===== src/rtl/pc_controller_pkg.sv =====
// Shared constants for the program-counter stage: next-PC select codes,
// FSM state encoding and default vector addresses.
package pc_controller_pkg;

  // Next-PC select encodings; codes 5-7 behave as HOLD
  localparam logic [2:0] PCX_INC  = 3'd0;
  localparam logic [2:0] PCX_ABS  = 3'd1;
  localparam logic [2:0] PCX_REL  = 3'd2;
  localparam logic [2:0] PCX_RETI = 3'd3;
  localparam logic [2:0] PCX_HOLD = 3'd4;

  // Interrupt-entry sequencer states
  typedef enum logic [1:0] {
    PC_ST_RUN      = 2'd0,
    PC_ST_INT_SAVE = 2'd1,
    PC_ST_INT_VEC  = 2'd2
  } pc_state_t;

  localparam logic [15:0] DEFAULT_RESET_VECTOR = 16'h0000;
  localparam logic [15:0] DEFAULT_INT_VECTOR   = 16'h0002;
  localparam int          DEFAULT_PC_STEP      = 2;

endpackage


===== src/rtl/pc_controller_if.sv =====
// Bus bundle between the pipeline control (master) and the PC stage (slave).
interface pc_controller_if;
  logic        pc_en;
  logic [2:0]  pcx;
  logic        cond;
  logic [15:0] jump_addr;
  logic [15:0] rel_offset;
  logic        int_req;
  logic        int_en;
  logic [15:0] pc_a;
  logic [15:0] ret_addr;
  logic        in_isr;
  logic        int_ack;
  logic        pc_fault;

  modport master (
    output pc_en, pcx, cond, jump_addr, rel_offset, int_req, int_en,
    input  pc_a, ret_addr, in_isr, int_ack, pc_fault
  );

  modport slave (
    input  pc_en, pcx, cond, jump_addr, rel_offset, int_req, int_en,
    output pc_a, ret_addr, in_isr, int_ack, pc_fault
  );
endinterface


===== src/rtl/pc_controller_next_mux.sv =====
// Combinational next-PC selection: increment, absolute jump, relative
// branch, interrupt return or hold. All arithmetic wraps modulo 2^16.
module pc_next_mux
  import pc_controller_pkg::*;
#(
  parameter int PC_STEP = DEFAULT_PC_STEP
) (
  input  logic [15:0] pc,
  input  logic [2:0]  pcx,
  input  logic        cond,
  input  logic [15:0] jump_addr,
  input  logic [15:0] rel_offset,
  input  logic [15:0] ret_addr,
  output logic [15:0] next_pc
);

  logic [15:0] inc_pc;
  logic [15:0] rel_pc;

  // Two's-complement add handles negative offsets without sign extension
  assign inc_pc = pc + 16'(PC_STEP);
  assign rel_pc = pc + rel_offset;

  // Select the target; untaken conditional branches fall through to INC
  always_comb begin
    next_pc = pc;
    case (pcx)
      PCX_INC:  next_pc = inc_pc;
      PCX_ABS:  next_pc = cond ? jump_addr : inc_pc;
      PCX_REL:  next_pc = cond ? rel_pc : inc_pc;
      PCX_RETI: next_pc = ret_addr;
      default:  next_pc = pc;
    endcase
  end

endmodule


===== src/rtl/pc_controller.sv =====
// Program-counter stage: owns PC_A, return address and the interrupt-entry
// sequencer (RUN -> INT_SAVE -> INT_VEC -> RUN).
// Optional macro PC_ALIGN_CHECK_EN: forces jump/branch/return targets and
// saved return addresses even, and pulses pc_fault on a corrected load.
module pc_controller
  import pc_controller_pkg::*;
#(
  parameter logic [15:0] RESET_VECTOR = DEFAULT_RESET_VECTOR,
  parameter logic [15:0] INT_VECTOR   = DEFAULT_INT_VECTOR,
  parameter int          PC_STEP      = DEFAULT_PC_STEP
) (
  input  logic           clk,
  input  logic           rst_n,
  pc_controller_if.slave bus
);

  pc_state_t   state;
  logic [15:0] pc_a_reg;
  logic [15:0] ret_addr_reg;
  logic        in_isr_reg;
  logic        int_ack_reg;
  logic        pc_fault_reg;

  logic [15:0] next_pc;
  logic [15:0] load_pc;
  logic [15:0] ret_capture;
  logic        load_fault;
  logic        take_int;

  pc_next_mux #(
    .PC_STEP (PC_STEP)
  ) u_next_mux (
    .pc         (pc_a_reg),
    .pcx        (bus.pcx),
    .cond       (bus.cond),
    .jump_addr  (bus.jump_addr),
    .rel_offset (bus.rel_offset),
    .ret_addr   (ret_addr_reg),
    .next_pc    (next_pc)
  );

`ifdef PC_ALIGN_CHECK_EN
  logic target_load;

  // Only loads from an external target can introduce an odd address
  always_comb begin
    target_load = 1'b0;
    case (bus.pcx)
      PCX_ABS:  target_load = bus.cond;
      PCX_REL:  target_load = bus.cond;
      PCX_RETI: target_load = 1'b1;
      default:  target_load = 1'b0;
    endcase
  end

  assign load_fault  = target_load & next_pc[0];
  assign load_pc     = {next_pc[15:1], next_pc[0] & ~target_load};
  assign ret_capture = {next_pc[15:1], 1'b0};
`else
  assign load_fault  = 1'b0;
  assign load_pc     = next_pc;
  assign ret_capture = next_pc;
`endif

  // RETI always beats a pending request so the handler can exit cleanly
  assign take_int = bus.int_req & bus.int_en & ~in_isr_reg & (bus.pcx != PCX_RETI);

  // Sequencer and all architectural registers; ack and fault are one-cycle pulses
  always_ff @(posedge clk or negedge rst_n) begin
    if (!rst_n) begin
      state        <= PC_ST_RUN;
      pc_a_reg     <= RESET_VECTOR;
      ret_addr_reg <= 16'h0000;
      in_isr_reg   <= 1'b0;
      int_ack_reg  <= 1'b0;
      pc_fault_reg <= 1'b0;
    end else begin
      int_ack_reg  <= 1'b0;
      pc_fault_reg <= 1'b0;
      case (state)
        PC_ST_RUN: begin
          if (bus.pc_en) begin
            if (take_int) begin
              // Save the target the interrupted instruction would have reached
              ret_addr_reg <= ret_capture;
              int_ack_reg  <= 1'b1;
              state        <= PC_ST_INT_SAVE;
            end else begin
              pc_a_reg     <= load_pc;
              pc_fault_reg <= load_fault;
              if (bus.pcx == PCX_RETI) begin
                in_isr_reg <= 1'b0;
              end
            end
          end
        end
        PC_ST_INT_SAVE: begin
          in_isr_reg <= 1'b1;
          state      <= PC_ST_INT_VEC;
        end
        PC_ST_INT_VEC: begin
          pc_a_reg <= INT_VECTOR;
          state    <= PC_ST_RUN;
        end
        default: begin
          state <= PC_ST_RUN;
        end
      endcase
    end
  end

  assign bus.pc_a     = pc_a_reg;
  assign bus.ret_addr = ret_addr_reg;
  assign bus.in_isr   = in_isr_reg;
  assign bus.int_ack  = int_ack_reg;
`ifdef PC_ALIGN_CHECK_EN
  assign bus.pc_fault = pc_fault_reg;
`else
  assign bus.pc_fault = 1'b0;
`endif

endmodule


===== src/flat_wrapper.sv =====
// flat-port wrapper written by rule: the top's interface ports become plain ports
module pc_controller_flat import pc_controller_pkg::*;
#(
  parameter logic [15:0] RESET_VECTOR = DEFAULT_RESET_VECTOR,
  parameter logic [15:0] INT_VECTOR   = DEFAULT_INT_VECTOR,
  parameter int          PC_STEP      = DEFAULT_PC_STEP
)
  (clk, rst_n, bus_pc_en, bus_pcx, bus_cond, bus_jump_addr, bus_rel_offset, bus_int_req, bus_int_en, bus_pc_a, bus_ret_addr, bus_in_isr, bus_int_ack, bus_pc_fault);
  pc_controller_if bus_i ();
  input  logic clk;
  input  logic rst_n;
  input wire logic [$bits(bus_i.pc_en)-1:0] bus_pc_en;
  input wire logic [$bits(bus_i.pcx)-1:0] bus_pcx;
  input wire logic [$bits(bus_i.cond)-1:0] bus_cond;
  input wire logic [$bits(bus_i.jump_addr)-1:0] bus_jump_addr;
  input wire logic [$bits(bus_i.rel_offset)-1:0] bus_rel_offset;
  input wire logic [$bits(bus_i.int_req)-1:0] bus_int_req;
  input wire logic [$bits(bus_i.int_en)-1:0] bus_int_en;
  output wire logic [$bits(bus_i.pc_a)-1:0] bus_pc_a;
  output wire logic [$bits(bus_i.ret_addr)-1:0] bus_ret_addr;
  output wire logic [$bits(bus_i.in_isr)-1:0] bus_in_isr;
  output wire logic [$bits(bus_i.int_ack)-1:0] bus_int_ack;
  output wire logic [$bits(bus_i.pc_fault)-1:0] bus_pc_fault;
  assign bus_i.pc_en = bus_pc_en;
  assign bus_i.pcx = bus_pcx;
  assign bus_i.cond = bus_cond;
  assign bus_i.jump_addr = bus_jump_addr;
  assign bus_i.rel_offset = bus_rel_offset;
  assign bus_i.int_req = bus_int_req;
  assign bus_i.int_en = bus_int_en;
  assign bus_pc_a = bus_i.pc_a;
  assign bus_ret_addr = bus_i.ret_addr;
  assign bus_in_isr = bus_i.in_isr;
  assign bus_int_ack = bus_i.int_ack;
  assign bus_pc_fault = bus_i.pc_fault;
  pc_controller #(.RESET_VECTOR(RESET_VECTOR), .INT_VECTOR(INT_VECTOR), .PC_STEP(PC_STEP)) u_core (.clk(clk), .rst_n(rst_n), .bus(bus_i));
endmodule

===== config.mk =====
export PLATFORM = ihp-sg13g2
export DESIGN_NAME = pc_controller_flat
export DESIGN_NICKNAME = d
export VERILOG_FILES = /design/src/rtl/pc_controller_pkg.sv /design/src/rtl/pc_controller_if.sv /design/src/rtl/pc_controller_next_mux.sv /design/src/rtl/pc_controller.sv /design/src/flat_wrapper.sv
export SDC_FILE = /design/constraint.sdc
export NUM_CORES = 1
export LEC_CHECK = 0
export BUFFER_PORTS_ARGS = -buffer_cell sg13g2_buf_2
export CORE_AREA = 30 30 162 165
export DETAILED_ROUTE_END_ITERATION = 8
export DIE_AREA = 0 0 192 195
export REMOVE_ABC_BUFFERS = 1
export SYNTH_ARGS = -nofsm -noshare
export SYNTH_HDL_FRONTEND = slang
export SYNTH_HIERARCHICAL = 1
export SYNTH_SLANG_ARGS = --single-unit

===== constraint.sdc =====
create_clock -name clk -period 3.4 [get_ports clk]
set_clock_uncertainty 0.05 [all_clocks]
set_input_delay 0.34 -clock clk [delete_from_list [all_inputs] [get_ports clk]]
set_output_delay 0.34 -clock clk [all_outputs]
set_load 0.01 [all_outputs]

==> qor.yml, run 1 <==
outcome:
  outcome: "finished clean"
logic_synthesis:
  netlist_area_um2: 6490
  yosys-top-cells-count: "o21ai_1 (55), nand2_1 (46), dfrbpq_1 (36), nor2b_1 (31), nand3_1 (28)"
  synth.avg_cell_area_um2: 13.0
  syn_inst: 500
  yosysTopAreaCell: "dfrbpq_1"
  ys_ff_latch: 36
  synthFlopType: "dfrbpq_1"
  seq_area_frac_synth_pct: 27.2
  synth_cell_type_count: 34
  yosysWarnings: 5
  synth_most_common_cell: "o21ai_1"
  ys_top_cells_by_area: "dfrbpq_1 (27%), o21ai_1 (7.7%), xnor2_1 (5.8%), mux2_1 (5.3%), nand2_1 (5.1%)"
  synth_top_area_share_pct: 27.2
global_route:
  grt_pass1_vias: 4073
  grtUsageTotal_pct: 6.71
  overflow: 0
  grt_pass1_wl_mm: 28.5
  antenna_found_initial: 0
  grt_max_degree: 9
sta:
  finalWorstSetupSlack_ns: 0.991
  finalHoldViolations: 0
  rsz0062_at_grt: "no"
  finalSetupViolations: 0
  fmax_mhz: 415
  min_period_ns: 2.41
  slew_viol_final: 0
  worst_slew_pin_slew_ns: 0.542
  max_slew_margin_pct: 78.4
  final.setup.tns_ns: 0
  finalCritPeriodShare_pct: 70.8
  drv_fanout: 0
pwr:
  power.leakage_nw: 654
  ir_drop_mv: 5.08
  power.density_nw_per_um2: 296
clocking:
  tritoncts: "built"
  cts_resized: 0
  numCtsBuffers: 9
  postCtsHoldBufs: 0
  post-cts-setup-buffer-count: 0
  root_buffer: "buf_4"
  cts_buffer_depth: 2
  clk_latency_ns: 0.24
  cts_sinks: 36
  cts_max_level: 3
  clkTransAtPathRegs_ns: 0.05
detailed_routing:
  vias: 4171
  drt_iter0_drc: 292
  avgViaCountPerCell: 6.87
  wl_per_cell_um: 31.4
  totalWireLength_mm: 19.1
  drt_pass1_iterations: 5
  drt.antenna.violating_nets: 0
  drc: 0
finish:
  nets: 646
  area.growth.synth_to_final_pct: 13.0
  antenna_cells: 0
  nFillCells: 1138
  final_area_um2: 7330
  drive_gt1_share_pct: 14.3
placement:
  place_area_um2: 7180
  place_ws_ns: 1.02
  hpwl_mm: 15.4
  place_congestion: 0.518
  portBuffers: 74
floorplanning:
  fp.dieW_um: 192
  core_area_um2: 17400
  die_area_um2: 37400
  ioPinCount: 76
  start_util_pct: 37.3
  num_rows: 35
  num_tap_cells: 0
  die_h_um: 195
run:
  drv_cap: 0
critical_path:
  cp_max_fo: 8
  cp_data_required_time_ns: 3.47
  crit_arrival_ns: 2.48
  crit_type: "register to register"
  endpoint_kind: "register"
  r2r_start: "u_core/bus.pc_a[2]"
  cp-start-kind: "register"
  worst-r2r-cell-count: 11
  crit_start: "u_core/bus.pc_a[2]"
min_path:
  worstHoldPathType: "input port to async pin"
[power breakdown]
group / total (mW) / internal, mW / switching, mW
Combinational: 1.04 / 0.471 / 0.570
Clock: 0.214 / 0.101 / 0.113
Sequential: 0.914 / 0.804 / 0.110
Total: 2.17 / 1.38 / 0.793
[through the flow]
step	util (%)	hold WS, ns	instances	total power, mW
global placement	41.3	0.258	594	1.94
CTS	42.1	0.233	607	2.17
global route	42.1	0.207	607	2.31
detailed placement	41.3	0.268	594	1.96
floorplan	-	0.263	462	1.55
finish	42.1	0.241	607	2.17
[placed cells by master, fill, tap and decap left out, drive strengths merged]
master,synthesis,layout
buf,38,141
o21ai,55,55
nand2,46,46
dfrbpq,36,36
nor2b,31,31
nand3,28,28
inv,22,26
xnor2,26,26
nand4,25,25
nor2,24,24
a21oi,24,24
nor3,21,21
mux2,19,19
a22oi,16,16
a221oi,15,15
and2,14,14
a21o,13,13
and3,8,8
nand2b,7,7
xor2,7,7
nand3b,6,6
or2,6,6
nor4,4,4
and4,4,4
or4,2,2
or3,2,2
tielo,1,1
[critical path: stages (launching register included)]
cell	delay, ns
dfrbpq_1	0.28
nand4_1	0.42
nor3_2	0.31
nand4_1	0.27
nand2_1	0.08
o21ai_1	0.07
nor2_1	0.16
nand4_1	0.21
nand4_1	0.13
nor2b_1	0.13
nand4_1	0.13
nand3_1	0.07
[worst paths after layout]
kind	slack [ns]	to
worst max-delay path	0.99	u_core/bus.pc_a[13]
worst min-delay path	0.24	u_core/bus.int_ack
worst max register to register	0.99	u_core/bus.pc_a[13]
worst min register to register	0.28	u_core/bus.in_isr
max in group asynchronous	2.29	u_core/bus.ret_addr[7]
min in group clk	0.28	u_core/bus.in_isr
[cell families (layout without fill, tap and decap cells)]
kind of cell | after synthesis | after routing | share of synthesized area [%]
AO/OA/AOI/OAI | 123 | 123 | 19.6
XOR/XNOR | 33 | 33 | 7.39
buffers and inverters | 60 | 167 | 8.03
flip-flops | 36 | 36 | 27.2
multiplexers | 19 | 19 | 5.32
other | 1 | 1 | 0.112
AND/OR/NAND/NOR | 228 | 228 | 32.3
[cell type report]
cell class                 count  area [um2]  area share [%]
clock buffer                   9         131            1.78
sequential                    36        1760            24.1
timing repair buffer         132        1090            14.9
tie                            1        7.26          0.0990
clock inverter                 4        21.8           0.297
multi-input combinational    403        4190            57.2
inverter                      22         120            1.63
[per-layer routing]
layer | routed length, um | part of all wire (%) | global-route usage (%) | up-vias
Metal1 | - | - | - | 2029
Metal5 | 0 | 0 | 0 | -
Metal2 | 9230 | 48 | 16.0 | 1954
Metal4 | 970 | 5.1 | 0.151 | 0
Metal3 | 8860 | 46 | 11.2 | 188
No activity file was read; power rests on OpenSTA's default activity.
==> run 2, diff against run 1 <==
==> constraint.sdc (replaced) <==
create_clock -name clk -period 2.04 [get_ports clk]
set_clock_uncertainty 0.05 [all_clocks]
set_input_delay 0.204 -clock clk [delete_from_list [all_inputs] [get_ports clk]]
set_output_delay 0.204 -clock clk [all_outputs]
set_load 0.01 [all_outputs]
==> run 2 against run 1 <==
  * The run now ends with negative setup slack unresolved
  * Sequential share of layout area decreased by 1.4 points
  * Highest routed layer is now Metal5
  * First-iteration DRC count is 6.5% lower
  * Register-to-register slack worse by 1.0 ns
  * Die area did not move
  * Worst setup slack worse by 1.0 ns
==> qor.yml, run 2 (same netlist as run 1, synthesis figures left out) <==
placement:
  place_congestion: 0.525
  place_ws_ns: -0.197
  hpwl_mm: 15.9
  portBuffers: 74
sta:
  fmax_mhz: 482
  min_period_ns: 2.08
  slew_viol_final: 0
  finalCritPeriodShare_pct: 102
  finalSetupViolations: 3
  drv_fanout: 0
  rsz0062_at_grt: "yes"
  final.setup.tns_ns: -0.0775
  finalHoldViolations: 0
  max_slew_margin_pct: 86.5
  worst_slew_pin_slew_ns: 0.337
  finalWorstSetupSlack_ns: -0.0354
global_route:
  grt_pass1_wl_mm: 29.7
  grt_max_degree: 9
  top_usage_layer: "Metal2"
  grt_use_metal4_pct: 0.314
  grt_pass1_vias: 4130
  grtUsagemetal3_pct: 11.3
  antenna_found_initial: 0
  overflow: 0
  grtUsageTotal_pct: 6.99
  use_metal2_pct: 16.8
detailed_routing:
  vias: 4411
  avgViaCountPerCell: 6.67
  wl_per_cell_um: 30.5
  totalWireLength_mm: 20.2
  drt.antenna.violating_nets: 0
  drt_pass1_iterations: 4
  drc: 0
  drt_iter0_drc: 273
outcome:
  outcome: "complete, but fails checks"
  violations: "negative setup slack"
clocking:
  clkTransAtPathRegs_ns: 0.05
  cts_max_level: 3
  numCtsBuffers: 9
  tritoncts: "built"
  clk_latency_ns: 0.24
  postCtsHoldBufs: 0
  cts_buffer_depth: 2
  cts_sinks: 36
  root_buffer: "buf_4"
critical_path:
  crit_arrival_ns: 2.16
  crit_type: "register to register"
  cp_num_buf_inv: 5
  endpoint_kind: "register"
  cp_num_cells: 14
  cp_slowest_cell: "dfrbpq_2"
  cp-start-kind: "register"
  crit_chain: "buf_2 -> nand4_1 -> buf_4 -> nor3_2 -> nand4_1 -> buf_2 -> o21ai_1 -> nor2_2 -> and3_1 -> a221oi_1 -> nand4_1 -> buf_1 -> buf_1 -> mux2_1"
  crit_family: "simple AND/OR/NAND/NOR gates"
  worst-r2r-cell-count: 14
  worst-r2r-setup-slack_ns: -0.04
  rr_endpoint: "u_core/bus.ret_addr[13]"
  r2r_start: "u_core/bus.pc_a[3]"
  cp_max_fo: 5
  slowest_delay_ns: 0.22
  cp_data_required_time_ns: 2.12
  crit_top_cell: "nand4_1"
finish:
  nets: 700
  final_cell_mix: "buf_1 (104), buf_2 (81), o21ai_1 (55)"
  antenna_cells: 0
  final_common_cell: "buf_1"
  area.growth.synth_to_final_pct: 20.4
  drive_gt1_share_pct: 16.9
  nFillCells: 1143
floorplanning:
  num_tap_cells: 0
  die_h_um: 195
  die_area_um2: 37400
  ioPinCount: 76
  num_rows: 35
  start_util_pct: 37.3
  core_area_um2: 17400
  fp.dieW_um: 192
pwr:
  p_comb_share_pct: 49.4
  power.leakage_nw: 623
  pwr-share-clk_pct: 9.8
  p_sw_share_pct: 36.9
  power.density_nw_per_um2: 484
  ir_drop_mv: 6.94
  seqPwrFrac_pct: 40.8
  intPower_mw: 2.38
  p_sw_mw: 1.39
run:
  drv_cap: 0
min_path:
  worstHoldPathType: "input port to async pin"
==> run 2: changes by cell type in the layout (fill, tap and decap cells not counted), sizes merged <==
cell / delta
buf: +54
==> run 2: area by class of cell <==
type | instances | area, um2 | area share, %
sequential | 36 | 1770 | 22.7
multi-input combinational | 403 | 4250 | 54.5
clock inverter | 4 | 21.8 | 0.279
inverter | 22 | 120 | 1.53
tie | 1 | 7.26 | 0.0930
timing repair buffer | 186 | 1500 | 19.3
clock buffer | 9 | 131 | 1.67
==> run 2: layer usage <==
layer	routed length, um	part of all wire, %
Metal3	9040	45
Metal4	1120	5.6
Metal5	68	0.34
Metal2	9930	49
==> run 2: repair_timing <==
item,4_1_cts,5_1_grt
resized for setup,4,15
pin swaps,4,22
setup endpoints to repair,7,14
setup buffers,7,22
endpoints found under the hold margin,0,0
==> run 2: worst max-delay path by stage <==
stage / from / to
finish: u_core/bus.pc_a[3] / u_core/bus.ret_addr[13]
floorplan: u_core/bus.pc_a[3] / u_core/bus.pc_a[15]
detailed placement: u_core/bus.pc_a[3] / u_core/bus.pc_a[13]
CTS: u_core/bus.pc_a[3] / u_core/bus.pc_a[13]
global placement: u_core/bus.pc_a[3] / u_core/bus.pc_a[13]
global route: u_core/bus.pc_a[3] / u_core/bus.pc_a[13]
==> run 2: metrics by stage <==
| stage | utilization, % | total power [mW] | cells | area (um2) | hold WS [ns] |
|---|---|---|---|---|---|
| 5_1_grt | 44.9 | 4.03 | 661 | 7810 | 0.163 |
| 6_report | 44.9 | 3.78 | 661 | 7810 | 0.180 |
| 3_5_place_dp | 42.5 | 3.33 | 622 | 7390 | 0.260 |
| 2_1_floorplan | - | 2.59 | 462 | 6090 | 0.251 |
| 4_1_cts | 43.8 | 3.71 | 642 | 7620 | 0.171 |
| 3_3_place_gp | 42.5 | 3.28 | 622 | 7390 | 0.256 |
==> run 2: power groups by stage <==
| stage | Clock (mW) | Sequential (mW) | Combinational, mW |
|---|---|---|---|
| after global routing | 0.400 | 1.57 | 2.06 |
| final | 0.368 | 1.54 | 1.87 |
| after floorplan | 0 | 1.65 | 0.940 |
| after global placement | 0 | 1.54 | 1.74 |
| after CTS | 0.371 | 1.54 | 1.80 |
| after detailed placement | 0 | 1.55 | 1.78 |
==> run 3, diff against run 2 <==
--- a/config.mk
+++ b/config.mk
@@ -5,10 +5,11 @@
 export SDC_FILE = /design/constraint.sdc
 export NUM_CORES = 1
 export LEC_CHECK = 0
+export ABC_AREA = 1
 export BUFFER_PORTS_ARGS = -buffer_cell sg13g2_buf_2
-export CORE_AREA = 30 30 162 165
+export CORE_AREA = 30 30 153 156
 export DETAILED_ROUTE_END_ITERATION = 8
-export DIE_AREA = 0 0 192 195
+export DIE_AREA = 0 0 183 186
 export REMOVE_ABC_BUFFERS = 1
 export SYNTH_ARGS = -nofsm -noshare
 export SYNTH_HDL_FRONTEND = slang
==> run 3 against run 2 <==
  * The flow still finishes with violations (negative setup slack)
  * Count of clock-buffer cells in the layout unchanged
  * Routed wire length decreased by 17%
  * Combinational power decreased by 35%
  * Global-route usage decreased by 0.53 points
  * Design area decreased by 11%
  * Total power decreased by 19%
  * Non-clock buffer count decreased by 27
  * Synthesized cell count decreased by 5.0%
  * Via count decreased by 14%
  * Sequential share of layout area increased by 2.6 points
  * Largest cell class unchanged
  * Largest power group is now sequential cells
==> qor.yml, run 3 <==
floorplanning:
  num_rows: 33
  ioPinCount: 76
  die_h_um: 186
  core_area_um2: 15300
  start_util_pct: 36.7
  num_tap_cells: 0
  fp.dieW_um: 183
  die_area_um2: 34000
clocking:
  clkTransAtPathRegs_ns: 0.05
  tritoncts: "built"
  cts_max_level: 3
  numCtsBuffers: 9
  postCtsHoldBufs: 0
  root_buffer: "buf_4"
  cts_sinks: 36
  cts_buffer_depth: 2
  clk_latency_ns: 0.24
global_route:
  grt_pass1_vias: 3711
  grtUsageTotal_pct: 6.46
  overflow: 0
  antenna_found_initial: 0
  grt_max_degree: 9
  grt_pass1_wl_mm: 24.9
outcome:
  outcome: "complete, but fails checks"
  violations: "negative setup slack"
placement:
  place_congestion: 0.532
  hpwl_mm: 13.0
  portBuffers: 74
sta:
  drv_fanout: 0
  slew_viol_final: 0
  finalHoldViolations: 0
  finalWorstSetupSlack_ns: -0.0199
  rsz0062_at_grt: "yes"
  fmax_mhz: 485
  final.setup.tns_ns: -0.0334
  finalCritPeriodShare_pct: 101
  worst_slew_pin_slew_ns: 0.452
  finalSetupViolations: 2
  holdWs_ns: 0.144
  min_period_ns: 2.06
  max_slew_margin_pct: 82.0
detailed_routing:
  drt_pass1_iterations: 5
  avgViaCountPerCell: 6.04
  drc: 0
  totalWireLength_mm: 16.7
  drt.antenna.violating_nets: 0
  drt_iter0_drc: 311
  wl_per_cell_um: 26.6
  vias: 3806
critical_path:
  cp-start-kind: "register"
  rr_endpoint: "u_core/bus.pc_a[15]"
  cp_max_fo: 4
  crit_type: "register to register"
  cp-endpoint: "u_core/bus.pc_a[15]"
  r2r_start: "u_core/bus.pc_a[1]"
  crit_arrival_ns: 2.13
  crit_start: "u_core/bus.pc_a[1]"
  worst-r2r-cell-count: 23
  worst-r2r-setup-slack_ns: -0.02
  endpoint_kind: "register"
  cp_data_required_time_ns: 2.11
logic_synthesis:
  seq_area_frac_synth_pct: 31.4
  yosys-top-cells-count: "nand2_1 (126), inv_1 (45), nand3_1 (41), nand4_1 (40), dfrbpq_1 (36)"
  synth_most_common_cell: "nand2_1"
  synthFlopType: "dfrbpq_1"
  netlist_area_um2: 5610
  yosysTopAreaCell: "dfrbpq_1"
  ys_ff_latch: 36
  yosysWarnings: 5
  ys_top_cells_by_area: "dfrbpq_1 (31%), nand2_1 (16%), nand4_1 (7.8%), nand3_1 (6.6%), inv_1 (4.4%)"
  synth_cell_type_count: 28
  synth_top_area_share_pct: 31.4
  syn_inst: 475
  synth.avg_cell_area_um2: 11.8
pwr:
  power.leakage_nw: 539
  seqPwrFrac_pct: 48.6
  ir_drop_mv: 4.38
  p_sw_mw: 1.04
  finalPower_mw: 3.07
  p_comb_share_pct: 39.7
  intPower_mw: 2.02
  power.density_nw_per_um2: 439
  p_sw_share_pct: 34.1
  pwr-share-clk_pct: 11.6
finish:
  post-route-util_pct: 45.7
  final_cell_mix: "nand2_1 (110), buf_2 (80), buf_1 (78)"
  nets: 669
  drive_gt1_share_pct: 23.5
  final_common_cell: "nand2_1"
  antenna_cells: 0
  area.growth.synth_to_final_pct: 24.5
run:
  drv_cap: 0
min_path:
  worstHoldPathType: "input port to register"
-- run 3: changes by cell type in the layout (fill, tap and decap cells not counted), sizes merged, moves of 15 or more --
cell   previous run  this run
nand2            46       143
o21ai            55        19
nor3             21         0
buf             195       168
xnor2            26        10
nand4            25        40
mux2             19         0
inv              26        54
nor2b            31         9
-- run 3: worst max-delay path: stages, from the launching register on --
cell      delay (ns)
dfrbpq_2        0.21
buf_2           0.09
nand2_2         0.07
nor2b_2         0.07
nand2_2         0.06
nor2_2          0.07
inv_2           0.04
nor2_2          0.07
inv_2           0.04
nor2_2          0.06
nand2_2         0.06
nor2_2          0.07
nand2_2         0.07
nor2_2          0.08
nand2_2         0.06
nor2_2          0.08
nand2_2         0.06
xor2_1          0.10
and2_1          0.13
nor2_2          0.03
a221oi_1        0.16
nand2_2         0.08
nand4_1         0.06
nand2_1         0.05
-- run 3: cell families after synthesis --
group,count (synthesis),synth area share (%)
DFF,36,31.4
other,1,0.129
AOI/OAI and AO/OA,60,10.9
buffers and inverters,67,8.12
xor gates and xnor gates,13,3.36
and+or+nand+nor,298,46.0
-- run 3: layer usage --
metal | share of wire, % | vias to the layer above | wire (um) | track usage, %
Metal1 | - | 1922 | - | -
Metal4 | 6.3 | 2 | 1050 | 0.132
Metal3 | 44 | 185 | 7410 | 10.1
Metal2 | 49 | 1697 | 8270 | 16.3
Metal5 | 0.0060 | - | 1 | 0
-- run 3: worst min path at each step --
stage                            from                      to  slack, ns  depth (start not counted)
6_report                    bus_pc_en  u_core/bus.ret_addr[0]       0.14                          3
5_1_grt                     bus_pc_en  u_core/bus.ret_addr[0]       0.14                          3
4_1_cts                     bus_pc_en  u_core/bus.ret_addr[0]       0.14                          3
3_5_place_dp   u_core/bus.ret_addr[2]  u_core/bus.ret_addr[2]       0.25                          2
3_3_place_gp   u_core/bus.ret_addr[0]  u_core/bus.ret_addr[0]       0.24                          2
2_1_floorplan         u_core/state[1]         u_core/state[1]       0.23                          1
-- run 3: final cells by class --
cell class              count  area [um2]
clock buffers               9         131
clock inverters             4        21.8
fillers                  1012        8290
inverters                  50         285
multi-input cells         371        3450
flip-flops and latches     36        1770
tie cells                   1        7.26
repair buffers            159        1320
-- run 3: timing repair --
action,4_1_cts,5_1_grt
gates resized for setup,4,26
pin swaps,2,25
setup buffers,24,16
endpoints found under the setup margin,4,18
-- run 3: metrics by stage --
stage / setup WS (ns) / instance area (um2) / std cells
floorplan: 0.121 / 5430 / 458
global placement: -0.0355 / 6500 / 586
detailed placement: -0.0609 / 6500 / 586
CTS: 0.00710 / 6830 / 622
global route: -0.191 / 6980 / 630
finish: -0.0199 / 6980 / 630
-- run 3: power groups by stage --
| stage | clock, mW | combinational (mW) | sequential, mW |
|---|---|---|---|
| final | 0.357 | 1.22 | 1.49 |
| after detailed placement | 0 | 1.11 | 1.50 |
| after floorplan | 0 | 0.591 | 1.52 |
| after CTS | 0.361 | 1.15 | 1.49 |
| after global routing | 0.391 | 1.35 | 1.52 |
| after global placement | 0 | 1.09 | 1.49 |
